===== src/rtl/game_ctrl_if.sv =====
// Handshake bundle between the game controller and its surroundings:
// tick and button pulses going in, registered game status coming out.
interface game_ctrl_if;
  logic       div_hsec;
  logic       btn_start;
  logic       btn_vol_up;
  logic       btn_vol_dn;
  logic       hit;
  logic       goal;
  logic [2:0] state;
  logic [2:0] curr_hp;
  logic [2:0] volume;

  modport master (
    output div_hsec, btn_start, btn_vol_up, btn_vol_dn, hit, goal,
    input  state, curr_hp, volume
  );

  modport slave (
    input  div_hsec, btn_start, btn_vol_up, btn_vol_dn, hit, goal,
    output state, curr_hp, volume
  );
endinterface


===== src/rtl/game_ctrl.sv =====
// Round sequencer for a simple game: INIT -> WAIT countdown -> GAME -> WIN/LOSE
// countdown -> INIT, with hit-point tracking and a saturating volume control.
module game_ctrl #(
  parameter int MAX_HP      = 7,
  parameter int WAIT_TICKS  = 6,
  parameter int END_TICKS   = 10,
  parameter int VOL_DEFAULT = 3
) (
  input  logic         clk,
  input  logic         rst,
  game_ctrl_if.slave   bus
);

  localparam logic [2:0] ST_INIT = 3'd0;
  localparam logic [2:0] ST_WAIT = 3'd1;
  localparam logic [2:0] ST_GAME = 3'd2;
  localparam logic [2:0] ST_WIN  = 3'd3;
  localparam logic [2:0] ST_LOSE = 3'd4;
  localparam logic [2:0] VOL_MAX = 3'd5;

  logic [2:0] state_q, state_d;
  logic [2:0] hp_q, hp_d;
  logic [2:0] vol_q, vol_d;
  logic [3:0] tick_q, tick_d;
  logic       wait_done, end_done, counting;

  // A countdown finishes on the pulse that would make the count reach the limit.
  assign wait_done = bus.div_hsec && (tick_q == 4'(WAIT_TICKS - 1));
  assign end_done  = bus.div_hsec && (tick_q == 4'(END_TICKS - 1));
  assign counting  = (state_q == ST_WAIT) || (state_q == ST_WIN) || (state_q == ST_LOSE);

  // State register and all output-facing flops.
  always_ff @(posedge clk or posedge rst) begin
    if (rst) begin
      state_q <= ST_INIT;
      hp_q    <= 3'd0;
      vol_q   <= 3'(VOL_DEFAULT);
      tick_q  <= 4'd0;
    end else begin
      state_q <= state_d;
      hp_q    <= hp_d;
      vol_q   <= vol_d;
      tick_q  <= tick_d;
    end
  end

  // Next-state logic.
  always_comb begin
    state_d = state_q;
    case (state_q)
      ST_INIT: if (bus.btn_start) state_d = ST_WAIT;
      ST_WAIT: if (wait_done)     state_d = ST_GAME;
      ST_GAME: begin
        if (bus.goal)                     state_d = ST_WIN;
        else if (bus.hit && hp_q <= 3'd1) state_d = ST_LOSE;
      end
      ST_WIN, ST_LOSE: if (end_done) state_d = ST_INIT;
      default: state_d = ST_INIT;
    endcase
  end

  // Hit points and tick counter, evaluated against the pending transition.
  always_comb begin
    hp_d   = hp_q;
    tick_d = tick_q;

    if (state_d != state_q)
      tick_d = 4'd0;
    else if (counting && bus.div_hsec)
      tick_d = tick_q + 4'd1;

    case (state_q)
      ST_INIT: ;
      ST_WAIT: if (wait_done) hp_d = 3'(MAX_HP);
      ST_GAME: begin
        // goal wins over hit; a hit at 1 hp floors at 0 rather than wrapping
        if (!bus.goal && bus.hit)
          hp_d = (hp_q > 3'd1) ? hp_q - 3'd1 : 3'd0;
      end
      ST_WIN, ST_LOSE: if (end_done) hp_d = 3'd0;
      default: hp_d = 3'd0;
    endcase
  end

  // Volume is live in every state; simultaneous up/down cancel out.
  always_comb begin
    vol_d = vol_q;
    if (bus.btn_vol_up && !bus.btn_vol_dn && vol_q < VOL_MAX)
      vol_d = vol_q + 3'd1;
    else if (bus.btn_vol_dn && !bus.btn_vol_up && vol_q > 3'd0)
      vol_d = vol_q - 3'd1;
  end

  assign bus.state   = state_q;
  assign bus.curr_hp = hp_q;
  assign bus.volume  = vol_q;

endmodule


===== src/flat_wrapper.sv =====
// flat-port wrapper written by rule: the top's interface ports become plain ports
module game_ctrl_flat 
#(
  parameter int MAX_HP      = 7,
  parameter int WAIT_TICKS  = 6,
  parameter int END_TICKS   = 10,
  parameter int VOL_DEFAULT = 3
)
  (clk, rst, bus_div_hsec, bus_btn_start, bus_btn_vol_up, bus_btn_vol_dn, bus_hit, bus_goal, bus_state, bus_curr_hp, bus_volume);
  game_ctrl_if bus_i ();
  input  logic clk;
  input  logic rst;
  input wire logic [$bits(bus_i.div_hsec)-1:0] bus_div_hsec;
  input wire logic [$bits(bus_i.btn_start)-1:0] bus_btn_start;
  input wire logic [$bits(bus_i.btn_vol_up)-1:0] bus_btn_vol_up;
  input wire logic [$bits(bus_i.btn_vol_dn)-1:0] bus_btn_vol_dn;
  input wire logic [$bits(bus_i.hit)-1:0] bus_hit;
  input wire logic [$bits(bus_i.goal)-1:0] bus_goal;
  output wire logic [$bits(bus_i.state)-1:0] bus_state;
  output wire logic [$bits(bus_i.curr_hp)-1:0] bus_curr_hp;
  output wire logic [$bits(bus_i.volume)-1:0] bus_volume;
  assign bus_i.div_hsec = bus_div_hsec;
  assign bus_i.btn_start = bus_btn_start;
  assign bus_i.btn_vol_up = bus_btn_vol_up;
  assign bus_i.btn_vol_dn = bus_btn_vol_dn;
  assign bus_i.hit = bus_hit;
  assign bus_i.goal = bus_goal;
  assign bus_state = bus_i.state;
  assign bus_curr_hp = bus_i.curr_hp;
  assign bus_volume = bus_i.volume;
  game_ctrl #(.MAX_HP(MAX_HP), .WAIT_TICKS(WAIT_TICKS), .END_TICKS(END_TICKS), .VOL_DEFAULT(VOL_DEFAULT)) u_core (.clk(clk), .rst(rst), .bus(bus_i));
endmodule

===== config.mk =====
export PLATFORM = asap7
export DESIGN_NAME = game_ctrl_flat
export DESIGN_NICKNAME = d
export VERILOG_FILES = /design/src/rtl/game_ctrl_if.sv /design/src/rtl/game_ctrl.sv /design/src/flat_wrapper.sv
export SDC_FILE = /design/constraint.sdc
export NUM_CORES = 1
export LEC_CHECK = 0
export BUFFER_PORTS_ARGS = -buffer_cell BUFx2_ASAP7_75t_R
export CORE_ASPECT_RATIO = 0.75
export CORE_MARGIN = 1
export CORE_UTILIZATION = 50
export CORNER = TC
export CTS_BUF_LIST = BUFx8_ASAP7_75t_R
export CTS_CLUSTER_SIZE = 16
export DETAILED_ROUTE_END_ITERATION = 8
export GPL_TIMING_DRIVEN = 0
export PLACE_DENSITY = 0.85
export SYNTH_ARGS = -nofsm -noshare
export SYNTH_HDL_FRONTEND = slang
export SYNTH_SLANG_ARGS = --single-unit

===== constraint.sdc =====
# times in ps, capacitances in fF
create_clock -name clk -period 720 [get_ports clk]
set_input_delay 144 -clock clk [delete_from_list [all_inputs] [get_ports clk]]
set_output_delay 144 -clock clk [all_outputs]
set_load 3 [all_outputs]

Yosys cells after proc, flatten, opt, wreduce, memory -nomap -nowiden
Cells that the tools add are included.
{"block": "word_totals", "ff_bits": 13, "latch_bits": 0, "ram_bits": 0, "rom_bits": 0, "input_bits": 8, "output_inout_bits": 9, "memories": 0}
{"block": "classes", "add_sub_neg": 4, "multipliers": 0, "div_mod_pow": 0, "order_cmp": 4, "n_eq_ne": 10, "n_shift": 0, "mux": 15, "bitwise": 1, "reduce_logical": 19}
{"operator": "$mux W3", "count": 11}
{"operator": "$pmux W3 S4", "count": 2}
{"operator": "$logic_and A1 B1 Y1", "count": 9}
{"operator": "$mux W4", "count": 2}
{"operator": "$eq A3 B2 Y1 const B", "count": 2}
{"operator": "$gt A3 B1 Y1 const B", "count": 2}
{"operator": "$ne A2 B1 Y1 const B", "count": 3}
{"operator": "$sub A3 B1 Y3 const B", "count": 2}
{"operator": "$add A4 B1 Y4 const B", "count": 1}
{"operator": "$eq A4 B3 Y1 const B", "count": 1}
{"operator": "$eq A4 B4 Y1 const B", "count": 1}
{"operator": "$reduce_and A4 Y1", "count": 1}
{"operator": "$reduce_bool A2 Y1", "count": 2}
{"operator": "$add A3 B1 Y3 const B", "count": 1}
{"operator": "$eq A3 B1 Y1 const B", "count": 1}
{"operator": "$eq A3 B3 Y1 const B", "count": 1}
{"operator": "$le A3 B1 Y1 const B", "count": 1}
{"operator": "$logic_not A1 Y1", "count": 3}
{"operator": "$logic_not A3 Y1", "count": 1}
{"operator": "$lt A3 B3 Y1 const B", "count": 1}
{"operator": "$ne A3 B3 Y1", "count": 1}
{"operator": "$logic_or A1 B1 Y1", "count": 2}
{"operator": "$reduce_or A2 Y1", "count": 1}
{"operator": "$not A1 Y1", "count": 1}

Depth between registers and ports, before layout
Gate-level depths: netlist of the first run.
{"block": "logic_depth", "depth_word": 7, "mapped_depth": 7}

Worst setup path before layout of the first run
Ideal clock, no wire load.
{"block": "synth_timing", "kind": "input to register", "from": "in bus_btn_vol_up", "to": "reg u_core.vol_q[1], in the netlist u_core.bus.volume[1]", "setup_time_ps": 26.3, "arrival_ps": 350.6, "t_required_ps": 693.7, "slack_ps": 343.1, "stages": 7, "path_cell_list": "INVx1 > NOR2x1 > NAND2x1 > FAx1 > AO32x1 > AO32x1 > AOI21x1"}
{"block": "synth_between", "elab_chain_len": 4}
{"element": "start, declared", "line_no": "flat_wrapper.sv:15", "text": "input wire logic [$bits(bus_i.btn_vol_up)-1:0] bus_btn_vol_up;"}
{"element": "$logic_not A1 Y1", "line_no": "game_ctrl.sv:90", "text": "else if (bus.btn_vol_dn && !bus.btn_vol_up && vol_q > 3'd0)"}
{"element": "$logic_and A1 B1 Y1 (2 in series)", "line_no": "game_ctrl.sv:90"}
{"element": "$reduce_bool A2 Y1 (no source line)"}
{"element": "end signal, assigned", "line_no": "game_ctrl.sv:37", "text": "vol_q <= 3'(VOL_DEFAULT);"}
{"element": "end signal, assigned", "line_no": "game_ctrl.sv:42", "text": "vol_q <= vol_d;"}
{"element": "end, declared", "line_no": "game_ctrl.sv:23", "text": "logic [2:0] vol_q, vol_d;"}
Parallel ways exist; a longest one is shown, timed or not.
A chain may end at the register's enable or synchronous reset.

Final worst setup path of the first run
Ends and elaborated chain as after synthesis.

==> summary.md, run 1 <==
| Metric | Value |
|---|---|
| Status | `finished, final reports clean` |
| Slew @ Worst Pin | `114.2 ps` |
| Final worst path period need | `373.6 ps` |
| Post-route worst setup slack | `346.4 ps` |
| Critical path arrival | `398 ps` |
| Area grow syn2layout | `21.20%` |
| Total Nets Final | `168` |
| Worst-path clk slew | `12 ps` |
| Drt wl/cell | `1.568 µm` |
| Die Footprint | `57.05 µm²` |
| H-Tree Depth | `1` |
| CORE AREA | `29.00 µm²` |
| WP data required | `744 ps` |
| Clock share of power | `0.136` |
| DR vias | `1,251` |
| Die height | `6.796 µm` |
| Maximum vdd drop | `2167 µV` |
| Kind of end point of the critical path | `register` |
| Comb power frac | `0.590` |
| Most frequent CP cell | `AO32x1` |
| Clock Latency Late Sink | `43 ps` |
| Critical setup path kind | `in2reg` |
| Syn Area/Cell | `0.1217 µm²` |
| 1st-pass router iterations | `2` |
| RD Place Congestion | `0.4928` |
| Starting Density | `0.5289` |
| Endpoints failing setup | `0` |
| Root buf cell | `BUFx8` |
| Hold_ws | `67.96 ps` |
| Pin count of the biggest net entering global routing | `14` |
| TritonCTS buffer count | `3` |
| Tot GR Track Use | `0.07034` |
| Sw power | `69.23 µW` |
| Die width | `8.395 µm` |
| Final setup TNS | `0 ps` |
| Max Cap Violations | `0` |
| Seq pwr share | `0.274` |
| Clock Path Buffers | `2` |
| Diodes inserted | `0` |
| CP max stage cell | `FAx1` |
| Sw frac | `0.4343` |
| Row Count | `17` |
| PortBufs | `16` |
| Iter 0 DRT Violations | `49` |
| Skew final | `1.367 ps` |
| CTS Hold Bufs | `0` |
| DP Wirelength | `241.6 µm` |
| Worst-path cell chain | `BUFx2 > INVx1 > NOR2x1 > NAND2x1 > FAx1 > AO32x1 > AO32x1 > AOI21x1` |
| ANT nets after route | `0` |
| Warnings, synthesis | `1` |
| Pre-CTS setup slack | `296.8 ps` |
| RSZ-0062 raised after global routing | `false` |
| Post-Synthesis Cells | `126` |
| Vias per cell | `6.516` |
| Crit-path max FO | `5` |
| Fin. max-slew vios | `0` |
| First-pass GRT wire length | `499 µm` |
| Final hold violation count | `0` |
| PostCTS Resize Cnt | `0` |
| Postcts setup bufs | `0` |
| I/O pin total | `17` |
| Worst rel slew slack | `0.6431` |
| Synthesized cell area | `15.34 µm²` |
| Hold Crit Class | `reg2reg` |
| Worst setup SP type | `input pin` |
| TritonCTS clock tree | `built` |
| Synth Register Bits | `13` |
| Final Util | `0.6410` |
| P_int | `90.15 µW` |
| Cell Pwr Density | `8575 mW/mm²` |
| DRC violations left | `0` |
| Max Freq | `2.677 GHz` |
| Share of layout cells above drive strength 1 | `0.3418` |
| Grt total ovfl | `0` |
| Yosys cell types | `30` |
| CP max stage delay | `70 ps` |
| Pleak | `0.01372 µW` |
| Drt total wl | `301 µm` |
| Final period util | `0.5189` |
| Vias in the first global route | `1,154` |
| CTS Sinks | `13` |
| Post-synthesis sequential area ratio | `0.3213` |
-- per-stage QoR --
step           instances  power, µW  cell area [µm²]
2_1_floorplan        138      121.6            15.86
3_3_place_gp         188      135.6            18.02
3_5_place_dp         188      137.7            18.02
4_1_cts              192      159.6            18.59
5_1_grt              192      165.1            18.59
6_report             192      159.4            18.59
-- area by class of cell --
class	instances	area (µm²)
fillers	169	10.41
clock inverters	1	0.04374
flip-flops and latches	13	4.928
repair buffers	16	1.166
inverters	21	0.9477
multi-input cells	86	9.010
well taps	34	0.9914
plain buffers	5	0.4082
tie cells	13	0.5686
clock buffers	3	0.5249
-- cell usage after synthesis (all sizes together) --
master,instances,area share
OA22,1,0.0095
OAI21,3,0.023
XNOR2,4,0.042
OR3,5,0.029
AOI21,3,0.023
FA,1,0.013
NOR2,6,0.034
OR4,5,0.033
AND3,8,0.046
DFFASRHQN,13,0.32
AOI211,1,0.011
AO33,1,0.0095
INV,21,0.062
AND4,2,0.013
OA21,8,0.053
TIEHI,1,0.0029
OR5,1,0.0076
NAND2,8,0.049
AO22,1,0.0086
AO32,4,0.030
OR2,2,0.011
OA211,5,0.038
AND5,1,0.0076
AO21,10,0.057
AND2,6,0.038
BUF,5,0.027
-- cell families (layout without fill, tap and decap cells) --
| kind of cell | count (synthesis) | after routing | synth area share |
|---|---|---|---|
| AND/OR/NAND/NOR | 44 | 44 | 0.2690 |
| AO/OA/AOI/OAI | 37 | 37 | 0.2633 |
| buffers and inverters | 26 | 46 | 0.08840 |
| flip-flops | 13 | 13 | 0.3213 |
| XOR/XNOR | 4 | 4 | 0.04183 |
| adder cells (fa/ha/maj) | 1 | 1 | 0.01331 |
| other | 1 | 13 | 0.002852 |
-- final timing paths --
check,from,end,slack [ps],cells after the start
hold / removal,u_core.bus.curr_hp[0],u_core.bus.curr_hp[0],68,1
hold reg to reg,u_core.bus.curr_hp[0],u_core.bus.curr_hp[0],68,1
setup reg to reg,u_core.bus.volume[2],u_core.bus.volume[1],405,7
min in group asynchronous,rst,u_core.bus.curr_hp[2],126,2
max in group asynchronous,rst,u_core.bus.volume[0],540,2
setup / recovery,bus_btn_vol_up,u_core.bus.volume[1],346,8
-- placed cells by master (no fill, tap or decap), types with 2 or more instances in the layout --
cell type    count
DFFASRHQNx1     13
OA211x2          5
AND4x1           2
AND3x1           8
TIEHIx1         13
AO21x1          10
OA21x2           8
AO32x1           4
OR2x2            2
OAI21x1          3
AND2x2           5
NAND2x1          7
OR3x1            5
NOR2x1           6
BUFx8            3
INVx1           20
BUFx3            3
BUFx2           18
INVx2            2
AOI21x1          3
OR4x1            5
XNOR2x2          4
-- critical path: cells and delay by family --
kind | cells | cell delay, ps
AO/OA/AOI/OAI | 3 | 92
adder cells (fa/ha/maj) | 1 | 70
buffers and inverters | 2 | 33
AND/OR/NAND/NOR | 2 | 58
-- sequential cells by signal, indices dropped and copies added (netlist names) --
register            cells
u_core.bus.curr_hp      3
u_core.bus.state        3
u_core.bus.volume       3
u_core.tick_q           4
-- power groups by stage --
stage	sequential (µW)	combinational [µW]	clock, µW
after floorplan	42.1	79.5	0
after global placement	43.6	92.0	0
after detailed placement	44.0	93.7	0
after CTS	43.6	94.0	22.0
after global routing	44.4	98.2	22.6
final	43.6	94.1	21.7
-- metal layers --
layer | wire length, µm | track usage
M3 | 148 | 0.1409
M5 | 12 | 0.01961
M6 | 0 | 0
M7 | 0 | 0
M4 | 32 | 0.02519
M2 | 107 | 0.1582
Note: power is estimated with default switching activity, not from simulation.
==> inputs of run 2 (changes only) <==
Settings changed: ABC_AREA set to 1.
Clock period 720 ps to 370 ps, I/O delays scaled along.
==> summary.md, run 2 <==
| Metric | Value |
|---|---|
| 1st-pass router iterations | `3` |
| Hold_ws | `55.53 ps` |
| I/O pin total | `17` |
| First-pass GRT wire length | `402 µm` |
| Top-count cell post-synth | `OAI21x1` |
| Endpoints failing setup | `0` |
| Die width | `8.200 µm` |
| DRC violations left | `0` |
| Commonest cells after routing, fill and taps aside | `OAI21x1, BUFx2, INVx1` |
| Area grow syn2layout | `22.24%` |
| WP data required | `296 ps` |
| Starting Density | `0.5422` |
| Detail Route M4 WL | `23 µm` |
| RD Place Congestion | `0.4769` |
| Final period util | `0.6729` |
| CTS Sinks | `13` |
| Iter 0 DRT Violations | `21` |
| Post-synthesis sequential area ratio | `0.3418` |
| Final hold violation count | `0` |
| Critical Path Start | `u_core.bus.state[0]` |
| Crit-path max FO | `5` |
| Postcts setup bufs | `0` |
| Critical path arrival | `175 ps` |
| H-Tree Depth | `1` |
| Max Cap Violations | `0` |
| Main synth FF type | `DFFASRHQNx1` |
| Warnings, synthesis | `1` |
| Drt total wl | `231 µm` |
| Status | `finished, final reports clean` |
| Drt wl/cell | `1.343 µm` |
| M3 Wirelength | `114 µm` |
| Yosys cell types | `26` |
| Post-synth ARST share | `1.000` |
| Skew final | `1.584 ps` |
| Slew @ Worst Pin | `114.8 ps` |
| PortBufs | `16` |
| Die Footprint | `54.53 µm²` |
| Cell taking the most area after synthesis | `DFFASRHQNx1` |
| Largest register by flop count | `u_core.tick_q` |
| Flip-flop count of the largest register after layout | `4` |
| Final worst path period need | `249.0 ps` |
| Grt total ovfl | `0` |
| Clock Path Buffers | `2` |
| Tot GR Track Use | `0.05896` |
| Max Freq | `4.017 GHz` |
| Post-synth top cells | `OAI21x1, INVx1, DFFASRHQNx1` |
| Post-Synthesis Cells | `108` |
| Pin count of the biggest net entering global routing | `14` |
| Kind of end point of the critical path | `output port` |
| CORE AREA | `26.59 µm²` |
| Syn Area/Cell | `0.1335 µm²` |
| Routed length on M2 | `84 µm` |
| ANT nets after route | `0` |
| TritonCTS buffer count | `3` |
| Worst setup SP type | `register` |
| DP Wirelength | `196 µm` |
| Root buf cell | `BUFx8` |
| Critical setup path kind | `reg2out` |
| Die height | `6.650 µm` |
| Vias in the first global route | `962` |
| Final setup TNS | `0 ps` |
| TritonCTS clock tree | `built` |
| RSZ-0062 raised after global routing | `false` |
| Share of layout cells above drive strength 1 | `0.3714` |
| Synthesized cell area | `14.42 µm²` |
| Worst-path clk slew | `13 ps` |
| Synth top area cells | `DFFASRHQNx1, OAI21x1, NAND2x1` |
| Synth Register Bits | `13` |
| R2R Path Start | `u_core.tick_q[1]` |
| PostCTS Resize Cnt | `0` |
| Diodes inserted | `0` |
| Row Count | `16` |
| DR vias | `955` |
| Clock Latency Late Sink | `43 ps` |
| Fin. max-slew vios | `0` |
| Top cell type's share of synthesized area | `0.3418` |
| Total Nets Final | `150` |
| Worst rel slew slack | `0.6412` |
| Vias per cell | `5.552` |
| Pleak | `0.01234 µW` |
| Maximum vdd drop | `3973 µV` |
| Hold Crit Class | `in2async` |
| CTS Hold Bufs | `0` |
| Cell Pwr Density | `19,110 mW/mm²` |
==> run 2: cell types whose count changed after synthesis, moves of 3 or more <==
| cell | delta |
|---|---|
| AO21x1 | -6 |
| XNOR2x2 | -4 |
| OAI21x1 | +13 |
| AND3x1 | -7 |
| NOR2x1 | +3 |
| BUFx3 | -3 |
| OR3x1 | -5 |
| OA211x2 | -5 |
| INVx1 | -4 |
| XOR2x2 | +6 |
| AO32x1 | -4 |
| OR4x1 | -5 |
| NAND2x1 | +5 |
==> run 2: metrics by stage <==
stage / std cells / setup slack, ps / utilization / area, µm² / power, µW
2_1_floorplan: 120 / 131.0 / - / 14.94 / 263.8
3_3_place_gp: 168 / 124.4 / 0.6409 / 17.04 / 290.6
3_5_place_dp: 168 / 120.3 / 0.6409 / 17.04 / 294.7
4_1_cts: 172 / 121.1 / 0.6628 / 17.63 / 338.1
5_1_grt: 172 / 115.8 / 0.6628 / 17.63 / 350.3
6_report: 172 / 121.0 / 0.6628 / 17.63 / 336.8
==> run 2: layout make-up <==
type                            count  area, µm²
Sequential cell                    13      4.928
Tap cell                           32     0.9331
Tie cell                           13     0.5686
Buffer                              2     0.2916
Fill cell                         133      8.967
Multi-Input combinational cell     72      8.121
Clock buffer                        3     0.5249
Timing Repair Buffer               16      1.166
Inverter                           20      1.035
Clock inverter                      1    0.05832
==> run 2: report_power, final <==
part	leakage, µW	internal, µW	switching [µW]
Sequential	0.00210	60.3	14.8
Combinational	0.00947	96.4	122
Clock	0.000767	28.1	14.8
Total	0.0123	185	152
==> run 2: worst max-delay path: stages, from the launching register on <==
cell and delay (ps):
DFFASRHQNx1 82, INVx3 22, BUFx2 28
==> run 2: path summary, 6_finish.rpt <==
| check | slack (ps) | to | cells past startpoint |
|---|---|---|---|
| max | 121 | bus_state[0] | 2 |
| min | 56 | u_core.bus.curr_hp[0] | 2 |
| max reg2reg | 124 | u_core.bus.state[1] | 7 |
| min reg2reg | 79 | u_core.bus.curr_hp[2] | 3 |
| max in group asynchronous | 262 | u_core.bus.volume[0] | 2 |
| min in group clk | 79 | u_core.bus.curr_hp[2] | 3 |
==> run 2: cells by family after synthesis <==
family	count (synthesis)	share of synthesized area
AO/OA/AOI/OAI	30	0.2265
XOR/XNOR	6	0.06673
adder cells (fa/ha/maj)	1	0.01416
buffers and inverters	22	0.09201
flip-flops	13	0.3418
other	1	0.003033
AND/OR/NAND/NOR	35	0.2558
==> run 2: metal layers <==
metal	vias to the layer above	share of wire	GRT usage
M7	-	0	0
M6	0	0	0
M5	0	0.039	0.02003
M4	12	0.10	0.03170
M3	47	0.49	0.1174
M2	512	0.36	0.1211
M1	384	-	-
